<file path="src/rtl/hazard_controller.sv">
// Hazard/sequencing controller for a 5-stage RISC-V pipeline: forwarding, load-use stalls,
// control flushes and a data-memory wait-state FSM. Define HAZARD_PERF_CNT_EN for perf counters.
module hazard_controller #(
    parameter int unsigned MEM_TIMEOUT = 64,
    parameter int unsigned CNT_W       = 8
) (
    input  logic       clk,
    input  logic       rst,
    input  logic [4:0] Rs1D,
    input  logic [4:0] Rs2D,
    input  logic [4:0] Rs1E,
    input  logic [4:0] Rs2E,
    input  logic [4:0] RdE,
    input  logic [4:0] RdM,
    input  logic [4:0] RdW,
    input  logic       ResultSrcE0,
    input  logic [1:0] ResultSrcM,
    input  logic       MemWriteM,
    input  logic       RegWriteM,
    input  logic       RegWriteW,
    input  logic [1:0] PCSrcE,
    input  logic       DMemReady,
    output logic       DMemReq,
    output logic       StallF,
    output logic       StallD,
    output logic       StallE,
    output logic       StallM,
    output logic       StallW,
    output logic       FlushD,
    output logic       FlushE,
    output logic [1:0] ForwardAE,
    output logic [1:0] ForwardBE,
    output logic       MemErr
`ifdef HAZARD_PERF_CNT_EN
    ,
    output logic [31:0] LwStallCnt,
    output logic [31:0] MemStallCnt,
    output logic [31:0] FlushCnt
`endif
);

    typedef enum logic {IDLE, WAIT} state_t;

    state_t           state;
    logic [CNT_W-1:0] cnt;
    logic             mem_err;

    logic mem_op;
    logic abort;
    logic mem_stall;
    logic lw_stall;
    logic redirect;

    assign mem_op    = (ResultSrcM == 2'b01) | MemWriteM;
    assign abort     = (state == WAIT) & ~DMemReady & (cnt == CNT_W'(MEM_TIMEOUT));
    assign mem_stall = mem_op & ~DMemReady & ~abort;
    assign lw_stall  = ResultSrcE0 & (RdE != 5'd0) & ((Rs1D == RdE) | (Rs2D == RdE)) & ~mem_stall;
    assign redirect  = PCSrcE != 2'b00;

    // A matching M-stage load/link is not forwarded from M; the W check still applies.
    function automatic logic [1:0] fwd_sel(input logic [4:0] rs, input logic [4:0] rd_m,
                                           input logic [4:0] rd_w, input logic [1:0] src_m,
                                           input logic we_m, input logic we_w);
        logic [1:0] sel;
        sel = 2'b00;
        if (rs != 5'd0) begin
            if (we_m && rd_m == rs && src_m == 2'b11)      sel = 2'b11;
            else if (we_m && rd_m == rs && src_m == 2'b00) sel = 2'b10;
            else if (we_w && rd_w == rs)                   sel = 2'b01;
        end
        return sel;
    endfunction

    always_comb begin
        DMemReq   = 1'b0;
        StallF    = 1'b0;
        StallD    = 1'b0;
        StallE    = 1'b0;
        StallM    = 1'b0;
        StallW    = 1'b0;
        FlushD    = 1'b0;
        FlushE    = 1'b0;
        ForwardAE = 2'b00;
        ForwardBE = 2'b00;
        MemErr    = 1'b0;
        if (!rst) begin
            DMemReq   = (state == WAIT) ? 1'b1 : mem_op;
            StallF    = lw_stall | mem_stall;
            StallD    = lw_stall | mem_stall;
            StallE    = mem_stall;
            StallM    = mem_stall;
            StallW    = mem_stall;
            FlushD    = redirect & ~mem_stall;
            FlushE    = (lw_stall | redirect) & ~mem_stall;
            ForwardAE = fwd_sel(Rs1E, RdM, RdW, ResultSrcM, RegWriteM, RegWriteW);
            ForwardBE = fwd_sel(Rs2E, RdM, RdW, ResultSrcM, RegWriteM, RegWriteW);
            MemErr    = mem_err;
        end
    end

    always_ff @(posedge clk) begin
        if (rst) begin
            state   <= IDLE;
            cnt     <= '0;
            mem_err <= 1'b0;
        end else begin
            case (state)
                IDLE: begin
                    if (mem_op && !DMemReady) begin
                        state <= WAIT;
                        cnt   <= CNT_W'(1);
                    end
                end
                WAIT: begin
                    if (DMemReady) begin
                        state <= IDLE;
                    end else if (abort) begin
                        state   <= IDLE;
                        mem_err <= 1'b1;
                    end else if (cnt != '1) begin
                        cnt <= cnt + CNT_W'(1);
                    end
                end
                default: state <= IDLE;
            endcase
        end
    end

`ifdef HAZARD_PERF_CNT_EN
    always_ff @(posedge clk) begin
        if (rst) begin
            LwStallCnt  <= '0;
            MemStallCnt <= '0;
            FlushCnt    <= '0;
        end else begin
            if (lw_stall && LwStallCnt != '1)
                LwStallCnt <= LwStallCnt + 32'd1;
            if (mem_stall && MemStallCnt != '1)
                MemStallCnt <= MemStallCnt + 32'd1;
            if (redirect && !mem_stall && FlushCnt != '1)
                FlushCnt <= FlushCnt + 32'd1;
        end
    end
`endif

endmodule
</file>
<file path="config.mk">
export PLATFORM = asap7
export DESIGN_NAME = hazard_controller
export DESIGN_NICKNAME = d
export VERILOG_FILES = /design/src/rtl/hazard_controller.sv
export SDC_FILE = /design/constraint.sdc
export NUM_CORES = 1
export LEC_CHECK = 0
export BUFFER_PORTS_ARGS = -buffer_cell BUFx2_ASAP7_75t_R
export CORE_MARGIN = 3
export CORE_UTILIZATION = 45
export CORNER = TC
export CTS_CLUSTER_DIAMETER = 5
export DETAILED_ROUTE_END_ITERATION = 16
export PLACE_DENSITY = 0.89
export SYNTH_ARGS = -nofsm -noshare
export SYNTH_HDL_FRONTEND = slang
export SYNTH_SLANG_ARGS = --single-unit
export TNS_END_PERCENT = 30
</file>
<file path="constraint.sdc">
# times in ps, capacitances in fF
create_clock -name clk -period 270 [get_ports clk]
set_clock_uncertainty 15 [all_clocks]
set_input_delay 40.5 -clock clk [delete_from_list [all_inputs] [get_ports clk]]
set_output_delay 40.5 -clock clk [all_outputs]
set_load 2 [all_outputs]
</file>
==> results of run 1 <==
[layer usage]
metal	routed length [um]	vias up
M7	0	-
M6	0	0
M5	20	0
M4	119	12
M3	237	107
M2	214	943
M1	-	726
[per-stage QoR]
stage / utilization [%] / worst slack (ps) / TNS [ps] / total power [W]
finish: 72.92 / -59.52 / -426.1 / 0.0001554
global route: 72.92 / -67.34 / -517.5 / 0.0001604
CTS: 72.03 / -61.91 / -403.7 / 0.0001543
detailed placement: 70.63 / -17.76 / -134.2 / 0.0001203
global placement: 70.63 / -14.19 / -90.07 / 0.0001192
floorplan: - / -22.21 / -123.5 / 0.00008983
[critical path, cell delays in order (launching register included)]
cell	delay, ps
DFFHQNx1	67
AND4x1	39
AND5x2	37
OA31x2	29
BUFx3	18
AO21x1	21
BUFx3	21
[cells by family after synthesis]
kind of cell,Yosys count
AOI/OAI and AO/OA,39
xor gates and xnor gates,30
buffers and inverters,21
DFF,10
and+or+nand+nor,49
[worst min path at each step]
| stage | end | slack (ps) | cells past startpoint |
|---|---|---|---|
| final | cnt[5]$_SDFFE_PP0P_ | 21 | 3 |
| after global routing | cnt[2]$_SDFFE_PP0P_ | 21 | 3 |
| after CTS | cnt[2]$_SDFFE_PP0P_ | 20 | 3 |
| after detailed placement | mem_err$_SDFFE_PP0P_ | 59 | 2 |
| after global placement | mem_err$_SDFFE_PP0P_ | 57 | 2 |
| after floorplan | cnt[2]$_SDFFE_PP0P_ | 51 | 1 |
[power groups by stage]
| stage | sequential (W) | combinational, W | clock (W) |
|---|---|---|---|
| 3_5_place_dp | 0.0000473 | 0.0000731 | 0 |
| 2_1_floorplan | 0.0000474 | 0.0000424 | 0 |
| 6_report | 0.0000455 | 0.0000755 | 0.0000344 |
| 3_3_place_gp | 0.0000473 | 0.0000719 | 0 |
| 4_1_cts | 0.0000455 | 0.0000741 | 0.0000346 |
| 5_1_grt | 0.0000455 | 0.0000783 | 0.0000367 |
[cell usage in the layout, fill, tap and decap left out, types with 2 or more instances in the layout]
master     n
DFFHQNx1  10
OR5x1      3
NOR2x1     4
AOI21x1    4
BUFx2     51
OR3x1      4
OR4x1      7
INVx1     16
BUFx3     43
XNOR2x2   30
AOI211x1   4
AND2x2     5
BUFx6f     2
AND4x1     6
OAI22x1    3
AND3x1     5
AND5x1     2
AO21x1     5
OA21x2     9
OR2x2      3
OA211x2    7
NAND2x1    5
[final cells by class]
| cell class | count | share of cell area [%] |
|---|---|---|
| clock buffer | 4 | 1.225 |
| inverter | 16 | 2.557 |
| multi-input combinational | 118 | 53.28 |
| sequential | 10 | 10.66 |
| tap | 44 | 4.688 |
| timing repair buffer | 93 | 27.60 |
[flip-flops by register name, summed over array words and instances (netlist names)]
signal / count
state: 1
mem_err: 1
cnt: 8
[what timing repair did]
action / CTS / global route
endpoints found under the setup margin: 16 / 16
resized for setup: 10 / 2
setup buffers: 0 / 3
pin swaps: 4 / 3
==> results_dict.tcl, run 1 <==
set metrics [dict create \
    status "finished with violations" \
    violations "setup timing" \
    m4_usage_pct 4.289 \
    sw_frac_of_total_pct 30.88 \
    drive_above_1_share_pct 65.56 \
    min_from "rst" \
    vdd_drop_max_mv 2.536 \
    path_class "flip-flop to primary output" \
    root_buffer "BUFx2" \
    yosys.area.top_type_share_pct 26.25 \
    worstSetupStartpointType "flip-flop" \
    ant_nets 0 \
    gp_congestion 0.5708 \
    synth_compound_area_share_pct 25.93 \
    grt-busiest-layer "M2" \
    stdcell_area_um2 27.37 \
    clock.fmax_ghz 3.035 \
    drv_slew 0 \
    p_int_w 0.0001074 \
    grt.m3_usage_pct 7.856 \
    final.min_clock_period_ps 329.5 \
    nNetsFinal 288 \
    drt-total-wl_um 591 \
    viasPerCell 6.274 \
    r2r-end "cnt[2]$_SDFFE_PP0P_" \
    yosys.area_share.adder_pct 0 \
    port_buffers 58 \
    grt_util_m2_pct 9.034 \
    core_area_um2 37.53 \
    die_width_um 12.38 \
    seq_area_frac_synth_pct 15.91 \
    syn_area_um2 18.33 \
    regToRegSetupSlack_ps -13 \
    worstSetupStartpoint "cnt[4]$_SDFFE_PP0P_" \
    grt_pass1_vias 1756 \
    drc_errors 0 \
    synth_cell_types 30 \
    start_util_pct 48.83 \
    ys.flop_type "DFFHQNx1" \
    power_frac_comb_pct 48.6 \
    synth_top_area_cell "XNOR2x2" \
    gr-total-overflow 0 \
    seq_area_um2 2.916 \
    hold_class "primary input to flip-flop" \
    rsz0062_at_grt "yes" \
    tightestPinTransition_ps 50.26 \
    multi_input_area_um2 14.58 \
    synthCells 149 \
    finalSetupViolCount 16 \
    synth.area.top_cells "XNOR2x2 (26%), DFFHQNx1 (16%), OA21x2 (5.0%), OA211x2 (4.5%), OR4x1 (3.9%)" \
    cts.path.max_buffers 2 \
    area_growth_pct 49.32 \
    synthXorXnorAreaFrac_pct 26.25 \
    synth-seq-cells 10 \
    grtUsageTotal_pct 4.540 \
    wire_per_inst_um 2.074 \
    relSlewSlack_pct 84.29 \
    diodes 0 \
    ys_async_sr_fraction_pct 0 \
    min_period_over_period_pct 122.0 \
    cp-endpoint "StallF" \
    finalNonFillerCells 285 \
    h-tree-depth 1 \
    synth_nets 195 \
    drt-initial-drc-count 25 \
    dpl.hpwl_um 538.7 \
    p_seq_share_pct 29.3 \
    r2r-start "cnt[4]$_SDFFE_PP0P_" \
    crit_path_end_kind "primary output" \
    grt_pass1_wl_um 890 \
    n_fill_cell 199 \
    ioPinCount 59 \
    synth-simple-area-share_pct 26.09 \
    die_area_um2 153.3 \
    die_h_um 12.38 \
    crit_arrival_ps 274 \
    avgSynthCellArea_um2 0.1230 \
    path_clk_slew_ps 21 \
    p_per_area_nw_per_um2 5680 \
    hold_viol_final 0 \
    placed_area_um2 26.51 \
    setup_ws_ps -59.52 \
    yosys-top-cells-count "XNOR2x2 (30), INVx1 (16), DFFHQNx1 (10)" \
    p_sw_w 0.00004799 \
    p_clk_share_pct 22.1 \
    cp.required_ps 215 \
    maxCapViolations 0 \
    cts_tree "built" \
    reg2regPathDepth 6 \
    yosys_warnings 1 \
    clock_latency_ps 40 \
    clock-sinks 10 \
    cts_buffers 3 \
    rows 22 \
    synth_most_common_cell "XNOR2x2" \
    cp_max_fo 5 \
    whs_ps 20.67 \
    vias 1788 \
    grt_max_degree 10 \
    power.leakage_nw 25.93 \
    placed_cells 278 \
    ctsHoldBuffers 0 \
    synth_comb_area_leader "XOR/XNOR gates" \
    dr.pass1.iters 2 \
]
(Power assumes the default switching activity.)
==> run 2: changes to the inputs <==
- REMOVE_ABC_BUFFERS: default -> 1
==> results_dict.tcl, run 2 (synthesized netlist as in run 1, its figures left out) <==
set metrics [dict create \
    status "finished with violations" \
    violations "setup timing" \
    drt-initial-drc-count 27 \
    dpl.hpwl_um 517 \
    path_class "flip-flop to primary output" \
    area_growth_pct 48.53 \
    cp.required_ps 215 \
    die_width_um 12.38 \
    finalNonFillerCells 285 \
    drv_slew 0 \
    largest_reg_flops 8 \
    p_per_area_nw_per_um2 5280 \
    dp_slack_ps -19.95 \
    slowest_delay_ps 56 \
    grtUsageTotal_pct 4.457 \
    crit_chain "AND4x1 -> AND5x2 -> OA31x2 -> OA21x2 -> AO21x1 -> BUFx3" \
    clock-sinks 10 \
    clock_latency_ps 39 \
    ant_nets 0 \
    cts.path.max_buffers 2 \
    drc_errors 0 \
    port_buffers 58 \
    rsz0062_at_grt "yes" \
    crit_family "simple AND/OR/NAND/NOR gates" \
    wire_per_inst_um 1.989 \
    cp_slowest_cell "DFFHQNx1" \
    grt_pass1_vias 1779 \
    diodes 0 \
    seq_area_um2 2.916 \
    hold_class "primary input to flip-flop" \
    crit_arrival_ps 258 \
    worstSetupStartpointType "flip-flop" \
    gr-total-overflow 0 \
    maxCapViolations 0 \
    n_fill_cell 195 \
    clock.fmax_ghz 3.192 \
    crit_path_end_kind "primary output" \
    cts_tree "built" \
    root_buffer "BUFx2" \
    grt_pass1_wl_um 858 \
    power.leakage_nw 26.13 \
    drive_above_1_share_pct 65.56 \
    relSlewSlack_pct 84.06 \
    totalNegativeSetupSlack_ps -333.9 \
    viasPerCell 6.256 \
    setup_ws_ps -43.28 \
    start_util_pct 48.83 \
    tightestPinTransition_ps 51.00 \
    core_area_um2 37.53 \
    critPathBufInv 1 \
    placed_cells 277 \
    path_clk_slew_ps 18 \
    nNetsFinal 289 \
    die_h_um 12.38 \
    h-tree-depth 1 \
    mostFrequentLayoutCell "BUFx2" \
    finalSetupViolCount 16 \
    final_core_util_pct 72.53 \
    cp_max_fo 3 \
    hold_viol_final 0 \
    gp_congestion 0.5236 \
    die_area_um2 153.3 \
    dr.pass1.iters 4 \
    vdd_drop_max_mv 2.150 \
    min_period_over_period_pct 116.0 \
    drt-total-wl_um 567 \
    vias 1783 \
    ctsHoldBuffers 0 \
    rows 22 \
    top_register "cnt" \
    multi_input_area_um2 14.52 \
    cts_buffers 3 \
    final.min_clock_period_ps 313.3 \
    grt_max_degree 10 \
    ioPinCount 59 \
    layout_common_cells "BUFx2 (52), BUFx3 (44), XNOR2x2 (30), INVx1 (15), DFFHQNx1 (10)" \
    top_regs "cnt (8), mem_err (1), state (1)" \
]
## run 2: worst paths after layout
path | start | to | slack (ps) | cells past startpoint
worst max register to register | cnt[1]$_SDFFE_PP0P_ | cnt[2]$_SDFFE_PP0P_ | -17 | 6
worst min-delay path | rst | cnt[5]$_SDFFE_PP0P_ | 23 | 3
worst min register to register | mem_err$_SDFFE_PP0P_ | mem_err$_SDFFE_PP0P_ | 58 | 2
worst max-delay path | cnt[1]$_SDFFE_PP0P_ | FlushE | -43 | 6
## run 2: layer usage
metal / GRT usage [%] / up-vias / routed length, um
M1: - / 727 / -
M3: 7.697 / 122 / 233
M2: 7.104 / 901 / 154
M5: 3.617 / 0 / 72
M7: 0 / - / 0
M4: 3.923 / 33 / 107
M6: 0 / 0 / 0
## run 2: worst min-delay path: cells and delay by family
family,cells,cell delay [ps]
buffers and inverters,2,38
AOI/OAI and AO/OA,1,12
## run 2: metrics by stage
step / total power, W / cell area (um^2) / hold slack [ps]
after CTS: 0.0001438 / 27.13 / 21.83
after floorplan: 0.00008754 / 17.96 / 21.19
after global routing: 0.0001487 / 27.22 / 23.55
final: 0.0001437 / 27.22 / 22.57
after detailed placement: 0.0001184 / 26.19 / 57.91
after global placement: 0.0001176 / 26.19 / 57.09
## run 2: timing repair
action / CTS / global route
setup endpoints to repair: 11 / 17
gates cloned: 0 / 0
gates resized for setup: 9 / 4
setup buffers: 5 / 0
pin swaps: 7 / 4
## run 2: final cells by class
type / instances / share of cell area [%]
Multi-Input combinational cell: 118 / 53.35
Timing Repair Buffer: 94 / 27.80
Sequential cell: 10 / 10.71
Tap cell: 44 / 4.713
Inverter: 16 / 2.625
Clock buffer: 3 / 0.8034
## run 2: where the power goes
group | internal [W] | switching (W)
clock | 0.0000114 | 0.0000140
combinational | 0.0000431 | 0.0000297
sequential | 0.0000449 | 0.000000539
==> run 3: changes to the inputs <==
- ABC_AREA: default -> 1
- CORE_UTILIZATION: 45 -> 46
- PLACE_DENSITY: 0.89 -> 0.9
==> results_dict.tcl, run 3 <==
set metrics [dict create \
    status "finished with violations" \
    violations "setup timing" \
    reg2regPathDepth 9 \
    viasPerCell 5.747 \
    die_h_um 12.55 \
    die_area_um2 157.5 \
    dpl.hpwl_um 496.7 \
    grt_pass1_vias 1769 \
    crit_arrival_ps 261 \
    n_fill_cell 193 \
    relSlewSlack_pct 73.95 \
    synth_cell_types 27 \
    seq_area_frac_synth_pct 14.77 \
    synth_most_common_cell "XNOR2x2" \
    core_area_um2 40.24 \
    drc_errors 0 \
    r2r-start "cnt[1]$_SDFFE_PP0P_" \
    ant_nets 0 \
    clock_latency_ps 41 \
    syn_area_um2 19.74 \
    top_regs "cnt (8), mem_err (1), state (1)" \
    die_width_um 12.55 \
    vdd_drop_max_mv 2.017 \
    power.leakage_nw 24.06 \
    wl_m3_um 222 \
    area_growth_pct 38.92 \
    wire_per_inst_um 1.889 \
    grtUsageTotal_pct 4.121 \
    yosys-top-cells-count "XNOR2x2 (22), NAND2x1 (21), NOR2x1 (19)" \
    p_per_area_nw_per_um2 5835 \
    cts_buffers 3 \
    drt-m2-wl_um 157 \
    min_period_over_period_pct 117.2 \
    port_buffers 58 \
    synth_top_area_cell "XNOR2x2" \
    gp_congestion 0.5598 \
    vias 1661 \
    min_from "rst" \
    ctsHoldBuffers 0 \
    cts_tree "built" \
    totalNegativeSetupSlack_ps -311.4 \
    diodes 0 \
    hold_class "primary input to flip-flop" \
    ioPinCount 59 \
    layout_common_cells "BUFx2 (54), BUFx3 (29), XNOR2x2 (22), NAND2x1 (20), NOR2x1 (18)" \
    regToRegSetupSlack_ps -9 \
    hold_viol_final 0 \
    grt_max_degree 8 \
    dr.pass1.iters 4 \
    h-tree-depth 1 \
    gr-total-overflow 0 \
    ys.flop_type "DFFHQNx1" \
    mostFrequentLayoutCell "BUFx2" \
    cts.path.max_buffers 2 \
    clock-sinks 10 \
    drt-total-wl_um 546 \
    avgSynthCellArea_um2 0.1204 \
    rsz0062_at_grt "yes" \
    largest_reg_flops 8 \
    path_clk_slew_ps 22 \
    tightestPinTransition_ps 83.35 \
    synth.area.top_cells "XNOR2x2 (18%), DFFHQNx1 (15%), NAND2x1 (9.3%), NOR2x1 (8.4%), XOR2x2 (8.1%)" \
    path_class "flip-flop to primary output" \
    holdPathEnd "mem_err$_SDFFE_PP0P_" \
    stdcell_area_um2 27.43 \
    ys_async_sr_fraction_pct 0 \
    final.min_clock_period_ps 316.3 \
    drive_above_1_share_pct 53.50 \
    drv_slew 0 \
    nNetsFinal 290 \
    maxCapViolations 0 \
    grt_pass1_wl_um 829 \
    root_buffer "BUFx2" \
    wl_m4_um 107 \
    top_register "cnt" \
    placed_area_um2 26.45 \
    r2r-end "cnt[1]$_SDFFE_PP0P_" \
    min_path_cells 2 \
    drt-initial-drc-count 9 \
    cp_max_fo 3 \
    cp.required_ps 215 \
    crit_path_end_kind "primary output" \
    yosys.area.top_type_share_pct 17.87 \
    synth-seq-cells 10 \
    rows 23 \
    finalSetupViolCount 13 \
    setup_ws_ps -46.31 \
    worstSetupStartpointType "flip-flop" \
    start_util_pct 49.06 \
    synthCells 164 \
    clock.fmax_ghz 3.161 \
    yosys_warnings 1 \
]
[run 3: layout make-up]
| cell class | instances | area (um^2) | share of cell area [%] |
|---|---|---|---|
| Multi-Input combinational cell | 132 | 15.75 | 57.42 |
| Timing Repair Buffer | 80 | 6.255 | 22.81 |
| Sequential cell | 10 | 2.916 | 10.63 |
| Tap cell | 46 | 1.341 | 4.891 |
| Inverter | 17 | 0.8311 | 3.030 |
| Clock buffer | 4 | 0.3353 | 1.223 |
[run 3: per-layer routing]
| metal | part of all wire [%] | track usage, % |
|---|---|---|
| M7 | 0 | 0 |
| M6 | 0 | 0 |
| M5 | 11 | 3.207 |
| M4 | 20 | 4.091 |
| M3 | 41 | 7.139 |
| M2 | 29 | 6.229 |
[run 3: critical path: stages (launching register included)]
cell	delay, ps
DFFHQNx1	60
INVx2	12
NAND2x1	14
NOR2x1	17
AND2x4	24
NAND2x2	13
AOI21x1	18
NAND3x1	23
OAI21x1	15
BUFx3	22
[run 3: stage by stage]
stage	hold slack [ps]	cells	util [%]	worst slack [ps]	total power (W)
2_1_floorplan	20.21	159	-	-6.233	0.00009548
3_3_place_gp	40.09	281	65.72	-1.183	0.0001240
3_5_place_dp	41.45	281	65.72	-5.283	0.0001250
4_1_cts	3.934	287	67.57	-46.57	0.0001596
5_1_grt	3.632	289	68.15	-56.03	0.0001652
6_report	4.229	289	68.15	-46.31	0.0001600
[run 3: how the worst max path moves through the flow]
| stage | from | to | slack [ps] | cells past startpoint |
|---|---|---|---|---|
| floorplan | cnt[1]$_SDFFE_PP0P_ | StallE | -6 | 7 |
| global placement | cnt[6]$_SDFFE_PP0P_ | StallD | -1 | 9 |
| detailed placement | cnt[6]$_SDFFE_PP0P_ | StallF | -5 | 9 |
| CTS | cnt[6]$_SDFFE_PP0P_ | StallF | -47 | 9 |
| global route | cnt[6]$_SDFFE_PP0P_ | StallF | -56 | 9 |
| finish | cnt[6]$_SDFFE_PP0P_ | StallF | -46 | 9 |
[run 3: report_power, final]
part | switching, W | internal [W]
registers | 0.00000117 | 0.0000457
logic | 0.0000369 | 0.0000412
clock network | 0.0000169 | 0.0000181
[run 3: timing repair]
| action | CTS | global route |
|---|---|---|
| resized for setup | 10 | 1 |
| setup buffers | 2 | 2 |
| cloned | 0 | 0 |
| setup endpoints to repair | 7 | 13 |
| pin swaps | 1 | 2 |
[run 3: logic make-up (layout without fill, tap and decap cells)]
kind of cell | count (synthesis) | in the layout | share of synthesized area [%]
AND/OR/NAND/NOR | 67 | 67 | 33.09
buffers and inverters | 22 | 101 | 6.352
AO/OA/AOI/OAI | 33 | 33 | 19.79
flip-flops | 10 | 10 | 14.77
XOR/XNOR | 32 | 32 | 26.00
